## src/rtl/regfile_multi.sv

```systemverilog
// Parametrised 2-write / 2-read register file with registered, stallable read
// ports and per-register dirty flags. Define REGFILE_MULTI_BYPASS_EN to forward
// same-edge writes into the read registers.
module regfile_multi #(
  parameter int DATA_W   = 32,
  parameter int NUM_REGS = 8,
  parameter int ADDR_W   = 4
) (
  input  logic                       clock,
  input  logic                       reset,
  input  logic [ADDR_W-1:0]          dstE,
  input  logic [DATA_W-1:0]          valE,
  input  logic [ADDR_W-1:0]          dstM,
  input  logic [DATA_W-1:0]          valM,
  input  logic [ADDR_W-1:0]          rA,
  input  logic [ADDR_W-1:0]          rB,
  input  logic                       stall,
  input  logic                       clr_dirty,
  output logic [DATA_W-1:0]          valA,
  output logic [DATA_W-1:0]          valB,
  output logic                       validA,
  output logic                       validB,
  output logic [NUM_REGS-1:0]        dirty,
  output logic [NUM_REGS*DATA_W-1:0] regs_flat
);

  // The all-ones ID is reserved as "no register", so it must never index storage.
  if (NUM_REGS < 2 || NUM_REGS >= (1 << ADDR_W)) begin : g_bad_cfg
    $error("regfile_multi: NUM_REGS must be in 2..(2**ADDR_W)-1");
  end

  localparam logic [ADDR_W-1:0] NUM_REGS_A = ADDR_W'(NUM_REGS);

  logic [DATA_W-1:0]   regs_q [NUM_REGS];
  logic [DATA_W-1:0]   regs_d [NUM_REGS];
  logic [NUM_REGS-1:0] dirty_q, dirty_d;
  logic [DATA_W-1:0]   valA_q, valA_d, valB_q, valB_d;
  logic                validA_q, validA_d, validB_q, validB_d;
  logic [DATA_W-1:0]   rd_a, rd_b;
  logic                we_e, we_m;

  assign we_e = (dstE < NUM_REGS_A);
  assign we_m = (dstM < NUM_REGS_A);

  // Port M is applied after port E so it wins a collision with a single write.
  always_comb begin
    regs_d  = regs_q;
    dirty_d = clr_dirty ? '0 : dirty_q;
    for (int i = 0; i < NUM_REGS; i++) begin
      if (we_e && dstE == ADDR_W'(i)) begin
        regs_d[i]  = valE;
        dirty_d[i] = 1'b1;
      end
    end
    for (int i = 0; i < NUM_REGS; i++) begin
      if (we_m && dstM == ADDR_W'(i)) begin
        regs_d[i]  = valM;
        dirty_d[i] = 1'b1;
      end
    end
  end

  always_comb begin
    rd_a = '0;
    rd_b = '0;
    for (int i = 0; i < NUM_REGS; i++) begin
      if (rA == ADDR_W'(i)) rd_a = regs_q[i];
      if (rB == ADDR_W'(i)) rd_b = regs_q[i];
    end
`ifdef REGFILE_MULTI_BYPASS_EN
    if (we_e && rA == dstE) rd_a = valE;
    if (we_m && rA == dstM) rd_a = valM;
    if (we_e && rB == dstE) rd_b = valE;
    if (we_m && rB == dstM) rd_b = valM;
`endif
  end

  always_comb begin
    valA_d   = stall ? valA_q   : rd_a;
    valB_d   = stall ? valB_q   : rd_b;
    validA_d = stall ? validA_q : (rA < NUM_REGS_A);
    validB_d = stall ? validB_q : (rB < NUM_REGS_A);
  end

  always_ff @(posedge clock or posedge reset) begin
    if (reset) begin
      for (int i = 0; i < NUM_REGS; i++) regs_q[i] <= '0;
      dirty_q  <= '0;
      valA_q   <= '0;
      valB_q   <= '0;
      validA_q <= 1'b0;
      validB_q <= 1'b0;
    end else begin
      for (int i = 0; i < NUM_REGS; i++) regs_q[i] <= regs_d[i];
      dirty_q  <= dirty_d;
      valA_q   <= valA_d;
      valB_q   <= valB_d;
      validA_q <= validA_d;
      validB_q <= validB_d;
    end
  end

  for (genvar g = 0; g < NUM_REGS; g++) begin : g_flat
    assign regs_flat[g*DATA_W +: DATA_W] = regs_q[g];
  end

  assign valA   = valA_q;
  assign valB   = valB_q;
  assign validA = validA_q;
  assign validB = validB_q;
  assign dirty  = dirty_q;

endmodule

```

## config.mk

```make
export PLATFORM = asap7
export DESIGN_NAME = regfile_multi
export DESIGN_NICKNAME = d
export VERILOG_FILES = /design/src/rtl/regfile_multi.sv
export SDC_FILE = /design/constraint.sdc
export NUM_CORES = 1
export LEC_CHECK = 0
export BUFFER_PORTS_ARGS = -buffer_cell BUFx2_ASAP7_75t_R
export CORE_UTILIZATION = 48
export CORNER = TC
export CTS_BUF_LIST = BUFx2_ASAP7_75t_R BUFx4_ASAP7_75t_R BUFx8_ASAP7_75t_R
export DETAILED_ROUTE_END_ITERATION = 10
export PLACE_DENSITY_LB_ADDON = 0.2
export SLEW_MARGIN = 20
export SYNTH_ARGS = -nofsm -noshare
export SYNTH_HDL_FRONTEND = slang
export SYNTH_SLANG_ARGS = --single-unit
```

## constraint.sdc

```tcl
# times in ps, capacitances in fF
create_clock -name clock -period 920 [get_ports clock]
set_input_delay 92 -clock clock [delete_from_list [all_inputs] [get_ports clock]]
set_output_delay 92 -clock clock [all_outputs]
set_load 3 [all_outputs]
```

## Yosys cells after proc, flatten, opt, wreduce, memory -nomap -nowiden

Index checks and enable logic that the tools add are counted.

- Magnitude comparators: 4
- Equal/unequal tests: 28
- Mux-type cells: 49
- Reduce and logical (&&, ||, !) cells: 36

Operator list:

| operator | number |
|---|---|
| 2-to-1 mux 32 bit | 32 |
| equality test 4 x 3 -> 1 bit (second input constant) | 16 |
| equality test 4 x 2 -> 1 bit (second input constant) | 8 |
| nonzero test 3 bit | 8 |
| equality test 4 x 1 -> 1 bit (second input constant) | 4 |
| logical AND 1 bit | 16 |
| zero test 4 bit | 4 |
| less-than comparator 4 bit (second input constant) | 4 |
| 2-to-1 mux 1 bit | 16 |
| nonzero test 2 bit | 8 |
| 2-to-1 mux 8 bit | 1 |

- Register bits after elaboration: 330
- Output and inout port bits: 330
- Word-level logic and storage cells: 137

## Longest topological paths before layout

Gate-level depths: netlist of the first run.

- Word-level depth: 9
- Mapped depth: 8
- Gate-level depth less buffers: 5

## Least setup slack after synthesis of the first run

OpenSTA, ideal clock, no wires.

- Kind: input-to-reg
- Start: in rB[2]
- End: reg valB_q[12], in the netlist valB[12]
- Library setup time: 27.6 ps
- Arrival: 268.5 ps
- Path slack: 623.8 ps
- Stages: 8
- Buffers on the path: 3
- Path through: BUFx6f NAND2x2 OR3x1 BUFx6f BUFx6f OA22x2 OA211x2 AOI22x1

- Word-level cells in the longest chain between the ends: 9
- Elaborated cells between the ends (all ways): 16
- Those cells by class: 7 x eq/ne; 8 x mux; 1 x reduce/logical

Ends and longest elaborated chain:

| item | RTL line | RTL |
|---|---|---|
| start: declaration | 16 | `input logic [ADDR_W-1:0] rB,` |
| zero test 4 bit | 68 | `if (rB == ADDR_W'(i)) rd_b = regs_q[i];` |
| 2-to-1 mux 32 bit (7 in series) | 68 |  |
| 2-to-1 mux 32 bit * | 68 |  |
| end signal: assignment | 97 | `valB_q <= valB_d;` |
| end: declaration | 37 | `logic [DATA_W-1:0] valA_q, valA_d, valB_q, valB_d;` |

Every way passes the cells marked *; elsewhere a longest branch is shown, timed or not.
A chain may end at the register's enable or synchronous reset.

## Worst setup path after layout of the first run

- Start: in dstM[2]
- End: reg regs_q (netlist bit regs_flat[146])

- Word-level cells in the longest chain between the ends: 3
- Elaborated cells between the ends (all ways): 5
- Those cells by class: 1 x order compare; 1 x eq/ne; 1 x mux; 2 x reduce/logical

Ends and longest elaborated chain:

| item | RTL line | RTL |
|---|---|---|
| start: declaration | 13 | `input logic [ADDR_W-1:0] dstM,` |
| less-than comparator 4 bit or equality test 4 x 3 -> 1 bit (tied branches) | 43, 56 |  |
| logical AND 1 bit * | 56 | `if (we_m && dstM == ADDR_W'(i)) begin` |
| 2-to-1 mux 32 bit or nonzero test 2 bit (tied branches) | n/a |  |
| end: declaration | 34 | `logic [DATA_W-1:0] regs_q [NUM_REGS];` |

Marked as above.

==> results of run 1 <==
-- worst max path at each step --
stage             from                         end
2_1_floorplan    reset        dirty[0]$_DFFE_PP0P_
3_3_place_gp   dstM[3]        dirty[3]$_DFFE_PP0P_
3_5_place_dp   dstM[2]  regs_flat[146]$_DFFE_PP0P_
4_1_cts        dstM[2]  regs_flat[146]$_DFFE_PP0P_
5_1_grt        dstM[1]        dirty[3]$_DFFE_PP0P_
6_report       dstM[2]  regs_flat[146]$_DFFE_PP0P_
-- metal layers --
layer,track usage [%],part of all wire (%),vias to the layer above
M7,0,0,-
M6,0,0.072,0
M5,4.68,4.7,6
M4,7.52,20,549
M3,34.2,46,3600
M2,39.4,29,14932
M1,-,-,8890
-- final cells by class --
cell class,count,share of cell area (%)
clock buffers,64,2.85
clock inverters,6,0.105
inverters,358,4.39
multi-input cells,1385,41.6
flip-flops and latches,330,34.7
well taps,233,1.88
tie cells,330,4.00
repair buffers,470,10.5
-- synth_stat cells (36+ instances only) --
master and number:
BUFx3 36, OA211x2 39, NOR2x1 232, INVx1 354, BUFx2 141, OA21x2 295, AND4x1 52, AND2x2 166
OA222x2 76, AOI21x1 65, OR3x1 145, DFFASRHQNx1 330, AO221x1 126, OA22x2 82
-- critical path, delay by kind of cell --
family / cells / cell delay (ps)
and+or+nand+nor: 2 / 238
buffers and inverters: 3 / 106
AOI/OAI and AO/OA: 2 / 51
-- per-stage QoR --
stage,std cells,util (%)
global placement,3090,54.6
floorplan,2595,-
CTS,3167,56.5
detailed placement,3097,54.8
global route,3176,57.0
finish,3176,57.0
-- registers in the layout, summed over array words and instances (netlist names) --
| name | count |
|---|---|
| regs_flat | 256 |
| valA | 32 |
| valB | 32 |
| dirty | 8 |
| validA | 1 |
| validB | 1 |
-- power breakdown --
part           internal, mW  switching, mW
Clock                 0.213          0.162
Combinational         0.286          0.293
Sequential            0.488          0.122
Total                 0.987          0.577
-- cells by family (layout without fill, tap and decap cells) --
kind of cell	count (synthesis)	count (layout)
DFF	330	330
and+or+nand+nor	667	667
other	1	330
buffers and inverters	550	898
AOI/OAI and AO/OA	718	718
==> reports/metrics.csv, run 1 <==
stage;metric;value;unit
floorplanning;io_pins;414;
logic_synthesis;ys.flop_type;DFFASRHQNx1;
timing;setup_viol;0;
logic_synthesis;synth_simple_gate_area_share;19.5;%
logic_synthesis;yosys-top-cells-area;DFFASRHQNx1 41%, OA21x2 9.8%, NOR2x1 6.6%, AO221x1 6.0%, INVx1 5.1%;
timing;rsz0062_at_grt;no;
logic_synthesis;synth_top_area_share;40.8;%
layout;layout_commonest_cell;BUFx2;
timing;timing.hold.ws;7.72;ps
detailed_routing;vias;27977;
detailed_routing;via_per_inst;8.81;
worst_setup_path;path_cells;BUFx2, INVx1, NOR2x1, NAND2x1, BUFx3, OA211x2, AO21x1;
worst_setup_path;regToRegEndpoint;valB[8]$_DFFE_PP0N_;
detailed_routing;drc;0;
clock_network;insertion_delay;88;ps
floorplanning;chipHeight;27.3;microns
worst_setup_path;r2r_cells;5;
clock_network;cts_root_buf;BUFx8;
clock_network;cts_tree;built;
global_routing;grt.overflow.total;0;
worst_setup_path;worst_ep_required_time;988;ps
floorplanning;fp.dieW;27.3;microns
global_routing;grt_util_all_layers;17.4;%
layout;seq_area;125;sq um
pwr;finalPower;1.56;mW
floorplanning;start_util;48.4;%
detailed_routing;first_iter_violations;1019;
worst_setup_path;critPathSlowestCell;NAND2x1;
timing;tightest_slew;251;ps
clock_network;postCtsSetupRepairBufs;0;
detailed_routing;dr.pass1.iters;8;
layout;fillers;3497;
worst_hold_path;min_path_type;input pin to async pin;
layout;layout_common_cells;421 x BUFx2, 352 x INVx1, 330 x DFFASRHQNx1, 330 x TIEHIx1, 295 x OA21x2;
pwr;vdd_drop_max;1.24;mV
detailed_routing;wl_m2;3.29;mm
clock_network;htree_levels;2;
pwr;powerDensity;4340;nW/um^2
layout;multi_input_area;150;sq um
detailed_routing;drt_wl_total;11.2;mm
logic_synthesis;synth_compound_area_share;29.4;%
floorplanning;die_area;744;sq um
worst_setup_path;crit_fanout;30;
placement;dpl_cell_area;347;sq um
timing;finalCritPeriodShare;46.2;%
logic_synthesis;async_flop_share;100;%
logic_synthesis;synth_comb_area_leader;compound AO/OA/AOI/OAI gates;
global_routing;grt_pass1_vias;24363;
logic_synthesis;synth_fa_ha_area_share;0;%
worst_setup_path;r2r_slack;673;ps
worst_setup_path;crit_type;input pin to register;
timing;slew_headroom;21.5;%
timing;finalSetupTns;0;ps
worst_setup_path;max_stage_delay;147;ps
worst_setup_path;arrival;493;ps
placement;hpwl;7.42;mm
timing;finalHoldViolCount;0;
timing;timing.fmax;2350;MHz
logic_synthesis;yosys_register_bits;330;
global_routing;grt_pass1_wl;15.6;mm
floorplanning;row_count;93;
run;drv_cap;0;
clock_network;clk_pin_slew;14;ps
timing;fin_ws;495;ps
logic_synthesis;yosysSeqAreaShare;40.8;%
clock_network;cts_inserted_buffers;42;
layout;area_growth;17.6;%
detailed_routing;ant_nets;0;
clock_network;clock_path_buffers;3;
global_routing;grt_max_degree;147;
worst_setup_path;rr_startpoint;regs_flat[200]$_DFFE_PP0P_;
timing;drv_slew;0;
logic_synthesis;syn_avg_cell_area;0.135;sq um
placement;port_buffers;413;
detailed_routing;wl_m3;5.13;mm
timing;period_minus_slack;425;ps
clock_network;cts_resized;0;
worst_setup_path;endpoint_kind;register;
placement;dp_slack;426;ps
floorplanning;coreArea;633;sq um
run_status;outcome;finished clean;
logic_synthesis;synth_area;307;sq um
timing;finClkSkew;4.97;ps
logic_synthesis;syn_inst;2266;
placement;gp_congestion;0.617;
logic_synthesis;synth_xor_area_share;0;%
pwr;leakage;251;nW
layout;stdcell_area;361;sq um
clock_network;hold_buffers;0;
worst_setup_path;start_kind;input pin;
logic_synthesis;synth_top_area_cell;DFFASRHQNx1;
clock_network;clock_sinks;330;
layout;antennaDiodeCount;0;
layout;nets;3001;
layout;drive_gt1_share;41.1;%
logic_synthesis;synth_cell_types;31;
detailed_routing;routed-wl-m4;2.21;mm
logic_synthesis;ys_warn_count;1;
detailed_routing;detail_route.wl_per_cell;3.51;microns
Note: power is estimated with default switching activity, not from simulation.
==> run 2: changes to the inputs <==
Clock period 920 ps to 350 ps, I/O delays scaled along.
==> run 2 against run 1 <==
Die area did not move. Combinational power rose to 2.7 times the previous value. Clock skew is 0.76 ps higher. Clock power up 150%. Setup slack worse by 410 ps. Non-clock buffer count increased by 161. Register-to-register slack got worse by 570 ps. Sequential share of layout area shrank 0.96 points. Hold slack got worse by 2.2 ps. Final cell count rose by 5.2%. First-iteration DRC count increased by 4.7%. Critical endpoint is now regs_flat[160]. Highest routed layer is now M7.
==> reports/metrics.csv, run 2 (same netlist as run 1, synthesis figures left out) <==
stage;metric;value;unit;change
pwr;leakage;261;nW;was 251 nW
worst_hold_path;hold_start;valM[18];;
global_routing;grt.overflow.total;0;;unchanged
worst_setup_path;path_buf_inv;2;;was 3
worst_hold_path;holdPathStages;4;;
floorplanning;fp.dieW;27.3;microns;unchanged
worst_setup_path;crit_type;register to output pin;;was input pin to register
clock_network;insertion_delay;88;ps;about the same
clock_network;clk_pin_slew;17;ps;was 14 ps
global_routing;grt_pass1_vias;25191;;was 24363
pwr;switchingPower;1.54;mW;was 0.577 mW
detailed_routing;detail_route.wl_per_cell;3.45;microns;was 3.51 microns
detailed_routing;ant_nets;0;;unchanged
run;drv_cap;0;;unchanged
detailed_routing;drc;0;;unchanged
pwr;vdd_drop_max;3.37;mV;was 1.24 mV
timing;finalSetupTns;0;ps;unchanged
run_status;outcome;finished clean;;unchanged
worst_setup_path;cp.depth;2;;was 7
detailed_routing;drt_wl_total;11.5;mm;was 11.2 mm
timing;slew_headroom;29.5;%;was 21.5%
timing;finalCritPeriodShare;75.2;%;
clock_network;cts_inserted_buffers;41;;was 42
global_routing;grt_pass1_wl;16.0;mm;was 15.6 mm
detailed_routing;via_per_inst;8.72;;was 8.81
layout;layout_commonest_cell;BUFx2;;unchanged
worst_setup_path;cp_top_family;flip-flops;;was simple AND/OR/NAND/NOR gates
pwr;sequentialPowerShare;39.3;%;was 39.0%
timing;rsz0062_at_grt;no;;unchanged
timing;finalHoldViolCount;0;;unchanged
layout;nets;3161;;was 3001
timing;drv_slew;0;;unchanged
layout;area_growth;21.0;%;was 17.6%
clock_network;cts_root_buf;BUFx8;;unchanged
floorplanning;die_area;744;sq um;unchanged
layout;drive_gt1_share;44.3;%;was 41.1%
pwr;power_frac_comb;38.0;%;was 37.0%
timing;tightest_slew;226;ps;was 251 ps
timing;finClkSkew;5.73;ps;was 4.97 ps
pwr;internal_power;2.56;mW;was 0.987 mW
detailed_routing;dr.pass1.iters;7;;was 8
worst_setup_path;worst_ep_required_time;315;ps;was 988 ps
clock_network;clock_sinks;330;;unchanged
pwr;swShare;37.6;%;was 36.9%
timing;period_minus_slack;263;ps;
worst_setup_path;arrival;228;ps;was 493 ps
placement;gp_congestion;0.616;;was 0.617
worst_setup_path;rr_startpoint;regs_flat[200]$_DFFE_PP0P_;;unchanged
global_routing;grt_max_degree;84;;was 147
clock_network;clock_path_buffers;3;;unchanged
detailed_routing;vias;29139;;was 27977
worst_hold_path;min_path_type;input pin to register;;was input pin to async pin
placement;port_buffers;413;;unchanged
worst_setup_path;cp-startpoint;regs_flat[160]$_DFFE_PP0P_;;was dstM[2]
worst_setup_path;critPathSlowestCell;DFFASRHQNx1;;was NAND2x1
floorplanning;row_count;93;;unchanged
clock_network;postCtsSetupRepairBufs;0;;unchanged
floorplanning;coreArea;633;sq um;unchanged
pwr;powerDensity;11100;nW/um^2;was 4340 nW/um^2
worst_setup_path;endpoint_kind;output pin;;was register
detailed_routing;first_iter_violations;1067;;was 1019
floorplanning;chipHeight;27.3;microns;unchanged
layout;stdcell_area;371;sq um;was 361 sq um
timing;timing.fmax;3800;MHz;
worst_setup_path;r2r_cells;5;;unchanged
placement;hpwl;7.79;mm;was 7.42 mm
global_routing;grt_util_all_layers;17.9;%;was 17.4%
worst_setup_path;max_stage_delay;82;ps;was 147 ps
pwr;power_frac_clock;22.7;%;was 23.9%
timing;setup_viol;0;;unchanged
layout;antennaDiodeCount;0;;unchanged
clock_network;cts_tree;built;;unchanged
floorplanning;start_util;48.4;%;unchanged
floorplanning;io_pins;414;;unchanged
worst_setup_path;path_cells;INVx1, BUFx2;;was BUFx2, INVx1, NOR2x1, NAND2x1, BUFx3, OA211x2, AO21x1
timing;timing.hold.ws;5.53;ps;was 7.72 ps
worst_setup_path;start_kind;register;;was input pin
layout;layout_common_cells;547 x BUFx2, 352 x INVx1, 330 x DFFASRHQNx1, 330 x TIEHIx1, 295 x OA21x2;;was 421 x BUFx2, 352 x INVx1, 330 x DFFASRHQNx1, 330 x TIEHIx1, 295 x OA21x2
worst_setup_path;crit_fanout;4;;was 30
layout;fillers;3539;;was 3497
placement;dpl_cell_area;352;sq um;was 347 sq um
clock_network;htree_levels;2;;unchanged
layout;largest_register_ffs;256;;unchanged
[run 2: cell count changes in the layout (fill, tap and decap cells not counted), sizes merged]
| cell | previous run | this run |
|---|---|---|
| BUF | 534 | 692 |
| INV | 364 | 370 |
[run 2: power groups by stage]
| stage | sequential [mW] | clock [mW] | combinational (mW) |
|---|---|---|---|
| 2_1_floorplan | 1.53 | 0 | 1.11 |
| 3_3_place_gp | 1.61 | 0 | 1.50 |
| 3_5_place_dp | 1.61 | 0 | 1.51 |
| 4_1_cts | 1.60 | 0.922 | 1.55 |
| 5_1_grt | 1.62 | 0.964 | 1.62 |
| 6_report | 1.61 | 0.932 | 1.56 |
[run 2: cell type report]
| class | count | area (sq um) | share of cell area, % |
|---|---|---|---|
| flip-flops and latches | 330 | 125 | 33.7 |
| clock buffers | 61 | 9.24 | 2.49 |
| multi-input cells | 1385 | 150 | 40.5 |
| tie cells | 330 | 14.4 | 3.89 |
| well taps | 233 | 6.79 | 1.83 |
| clock inverters | 12 | 0.729 | 0.197 |
| inverters | 358 | 15.9 | 4.28 |
| repair buffers | 631 | 48.7 | 13.1 |
[run 2: tightest hold or removal path: stages]
cell and delay, ps:
BUFx2 17, BUFx2 20, INVx1 21, AOI21x1 14
[run 2: worst paths after layout]
check / to / slack, ps
worst max-delay path: regs_flat[160] / 87
worst min-delay path: regs_flat[210]$_DFFE_PP0P_ / 6
worst max register to register: valB[8]$_DFFE_PP0N_ / 101
worst min register to register: valA[4]$_DFFE_PP0N_ / 57
max in group asynchronous: regs_flat[191]$_DFFE_PP0P_ / 220
min in group asynchronous: valB[19]$_DFFE_PP0N_ / 9
[run 2: metal layers]
metal / vias to the layer above / routed length [microns] / track usage, %
M4: 614 / 2310 / 7.97
M2: 15509 / 3340 / 40.5
M6: 2 / 3 / 0
M5: 12 / 528 / 4.48
M7: - / 1 / 0
M1: 9214 / - / -
M3: 3788 / 5350 / 35.5
[run 2: per-stage QoR]
stage | power [mW] | utilization, % | setup WS, ps | instances
detailed placement | 3.13 | 55.6 | 29.2 | 3146
finish | 4.10 | 58.6 | 86.9 | 3340
global placement | 3.11 | 55.6 | 32.1 | 3146
CTS | 4.07 | 58.5 | 87.0 | 3338
floorplan | 2.64 | - | 20.0 | 2595
global route | 4.20 | 58.6 | 79.1 | 3340
[run 2: what timing repair did]
item	4_1_cts	5_1_grt
hold buffers	119	2
endpoints found under the hold margin	312	4
resized for setup	0	0
==> run 3: changes to the inputs <==
Clock period 350 ps to 258 ps, I/O delays scaled along.
==> run 3 against run 2 <==
Via count is 0.60% higher. Sequential share of layout area is 0.91 points lower. Clock skew is 0.58 ps lower. Sequential power is 35% higher. Clock power is 45% higher. Power is 39% higher. Largest cell class unchanged. Largest power group is now combinational cells.
==> reports/metrics.csv, run 3 (same netlist as run 1, synthesis figures left out) <==
stage;metric;value;unit;change
floorplanning;fp.dieW;27.3;microns;unchanged
placement;gp_congestion;0.650;;was 0.616
worst_hold_path;min_path_type;input pin to register;;unchanged
pwr;internal_power;3.60;mW;was 2.56 mW
layout;drive_gt1_share;45.6;%;was 44.3%
layout;area_growth;24.3;%;was 21.0%
clock_network;insertion_delay;88;ps;about the same
run_status;outcome;finished clean;;unchanged
clock_network;cts_inserted_buffers;42;;was 41
timing;tightest_slew;228;ps;was 226 ps
global_routing;grt_pass1_wl;16.3;mm;was 16.0 mm
pwr;switchingPower;2.12;mW;was 1.54 mW
pwr;leakage;281;nW;was 261 nW
clock_network;cts_resized;0;;unchanged
floorplanning;chipHeight;27.3;microns;unchanged
placement;place_inst;3219;;was 3146
pwr;power_frac_clock;23.6;%;was 22.7%
worst_setup_path;critPathSlowestCell;DFFASRHQNx1;;unchanged
floorplanning;io_pins;414;;unchanged
worst_setup_path;endpoint;regs_flat[184];;was regs_flat[160]
worst_setup_path;path_cells;INVx1, BUFx2;;unchanged
global_routing;grt_util_all_layers;18.3;%;was 17.9%
timing;finClkSkew;5.15;ps;was 5.73 ps
pwr;swShare;37.0;%;was 37.6%
worst_setup_path;arrival;224;ps;was 228 ps
timing;timing.fmax;4000;MHz;
clock_network;clk_pin_slew;16;ps;was 17 ps
pwr;sequentialPowerShare;38.1;%;was 39.3%
clock_network;cts_root_buf;BUFx8;;unchanged
detailed_routing;via_per_inst;8.59;;was 8.72
worst_setup_path;worst_ep_required_time;232;ps;was 315 ps
detailed_routing;routed-wl-m4;2.26;mm;was 2.31 mm
worst_setup_path;r2r_slack;14;ps;was 101 ps
clock_network;clock_sinks;330;;unchanged
layout;layout_commonest_cell;BUFx2;;unchanged
floorplanning;coreArea;633;sq um;unchanged
timing;finalCritPeriodShare;96.9;%;
layout;layout_common_cells;540 x BUFx2, 352 x INVx1, 330 x DFFASRHQNx1, 330 x TIEHIx1, 295 x OA21x2;;was 547 x BUFx2, 352 x INVx1, 330 x DFFASRHQNx1, 330 x TIEHIx1, 295 x OA21x2
pwr;finalPower;5.72;mW;was 4.10 mW
worst_setup_path;regToRegEndpoint;valA[18]$_DFFE_PP0N_;;was valB[8]$_DFFE_PP0N_
worst_setup_path;max_stage_delay;77;ps;was 82 ps
timing;setup_viol;0;;unchanged
layout;nets;3235;;was 3161
detailed_routing;detail_route.wl_per_cell;3.43;microns;was 3.45 microns
worst_setup_path;crit_type;register to output pin;;unchanged
placement;port_buffers;413;;unchanged
worst_setup_path;cp-startpoint;regs_flat[184]$_DFFE_PP0P_;;was regs_flat[160]$_DFFE_PP0P_
layout;antennaDiodeCount;0;;unchanged
detailed_routing;dr.pass1.iters;6;;was 7
global_routing;grt_pass1_vias;25473;;was 25191
worst_setup_path;rr_startpoint;regs_flat[242]$_DFFE_PP0P_;;was regs_flat[200]$_DFFE_PP0P_
timing;drv_slew;0;;unchanged
floorplanning;start_util;48.4;%;unchanged
run;drv_cap;0;;unchanged
pwr;vdd_drop_max;5.12;mV;was 3.37 mV
detailed_routing;drc;0;;unchanged
timing;finalHoldViolCount;0;;unchanged
worst_setup_path;start_kind;register;;unchanged
detailed_routing;ant_nets;0;;unchanged
worst_setup_path;r2r_cells;6;;was 5
pwr;power_frac_comb;38.3;%;was 38.0%
clock_network;clock_path_buffers;3;;unchanged
worst_setup_path;crit_fanout;4;;unchanged
timing;slew_headroom;28.6;%;was 29.5%
clock_network;cts_tree;built;;unchanged
detailed_routing;drt_wl_total;11.7;mm;was 11.5 mm
floorplanning;die_area;744;sq um;unchanged
detailed_routing;first_iter_violations;1125;;was 1067
global_routing;grt_max_degree;81;;was 84
pwr;powerDensity;15000;nW/um^2;was 11100 nW/um^2
floorplanning;row_count;93;;unchanged
detailed_routing;wl_m3;5.51;mm;was 5.35 mm
timing;period_minus_slack;250;ps;
worst_setup_path;endpoint_kind;output pin;;unchanged
detailed_routing;wl_m2;3.33;mm;was 3.34 mm
detailed_routing;vias;29314;;was 29139
global_routing;grt.overflow.total;0;;unchanged
clock_network;htree_levels;2;;unchanged
timing;rsz0062_at_grt;no;;unchanged
layout;largest_register_ffs;256;;unchanged
layout;finalNonFillerCells;3414;;was 3340
placement;hpwl;8.23;mm;was 7.79 mm
## run 3: changes by cell type in the layout (fill, tap and decap cells not counted)
cell    delta
BUFx10     -2
BUFx24     +1
BUFx2      -7
BUFx8      +8
BUFx3     +26
INVx3      -2
BUFx6f    +50
## run 3: how the worst min path moves through the flow
stage,start,endpoint,cells after the start
detailed placement,reset,regs_flat[16]$_DFFE_PP0P_,2
CTS,valE[2],regs_flat[130]$_DFFE_PP0P_,4
floorplan,valM[18],regs_flat[146]$_DFFE_PP0P_,1
finish,valE[2],regs_flat[130]$_DFFE_PP0P_,4
global placement,reset,regs_flat[16]$_DFFE_PP0P_,2
global route,valE[15],regs_flat[111]$_DFFE_PP0P_,4
## run 3: routing by layer
metal / global-route usage [%] / part of all wire [%] / up-vias
M7: 0 / 0 / -
M6: 0 / 0.060 / 2
M5: 5.33 / 5.3 / 14
M4: 7.71 / 19 / 631
M3: 36.7 / 47 / 3721
M2: 40.2 / 28 / 15584
M1: - / - / 9362
## run 3: worst max-delay path: cells and delay by family (launching register included)
kind | cells | cell delay [ps]
buffers and inverters | 2 | 59
flip-flops | 1 | 77
## run 3: final cells by class
cell class | count | area [sq um]
Clock buffer | 64 | 10.3
Clock inverter | 10 | 0.583
Fill cell | 3486 | 252
Inverter | 358 | 15.9
Multi-Input combinational cell | 1385 | 150
Sequential cell | 330 | 125
Tap cell | 233 | 6.79
Tie cell | 330 | 14.4
Timing Repair Buffer | 704 | 58.1
## run 3: through the flow
stage | hold slack, ps | setup TNS (ps) | area [sq um] | setup WS, ps | utilization (%)
floorplan | 33.7 | 0 | 321 | 14.6 | -
global placement | 40.0 | -16.4 | 361 | -5.02 | 57.1
finish | 5.54 | 0 | 381 | 7.87 | 60.2
global route | 1.71 | 0 | 381 | 1.08 | 60.2
detailed placement | 39.2 | -58.1 | 361 | -7.49 | 57.1
CTS | 1.53 | 0 | 381 | 8.30 | 60.2
## run 3: timing repair
item,4_1_cts,5_1_grt
hold endpoints to repair,359,0
hold buffers,119,0
endpoints found under the setup margin,1,0
setup buffers,2,0
## run 3: power groups by stage
stage	combinational (mW)	sequential (mW)	clock, mW
floorplan	1.51	2.07	0
global placement	2.10	2.19	0
detailed placement	2.12	2.19	0
CTS	2.18	2.16	1.33
global route	2.26	2.19	1.39
finish	2.19	2.18	1.35
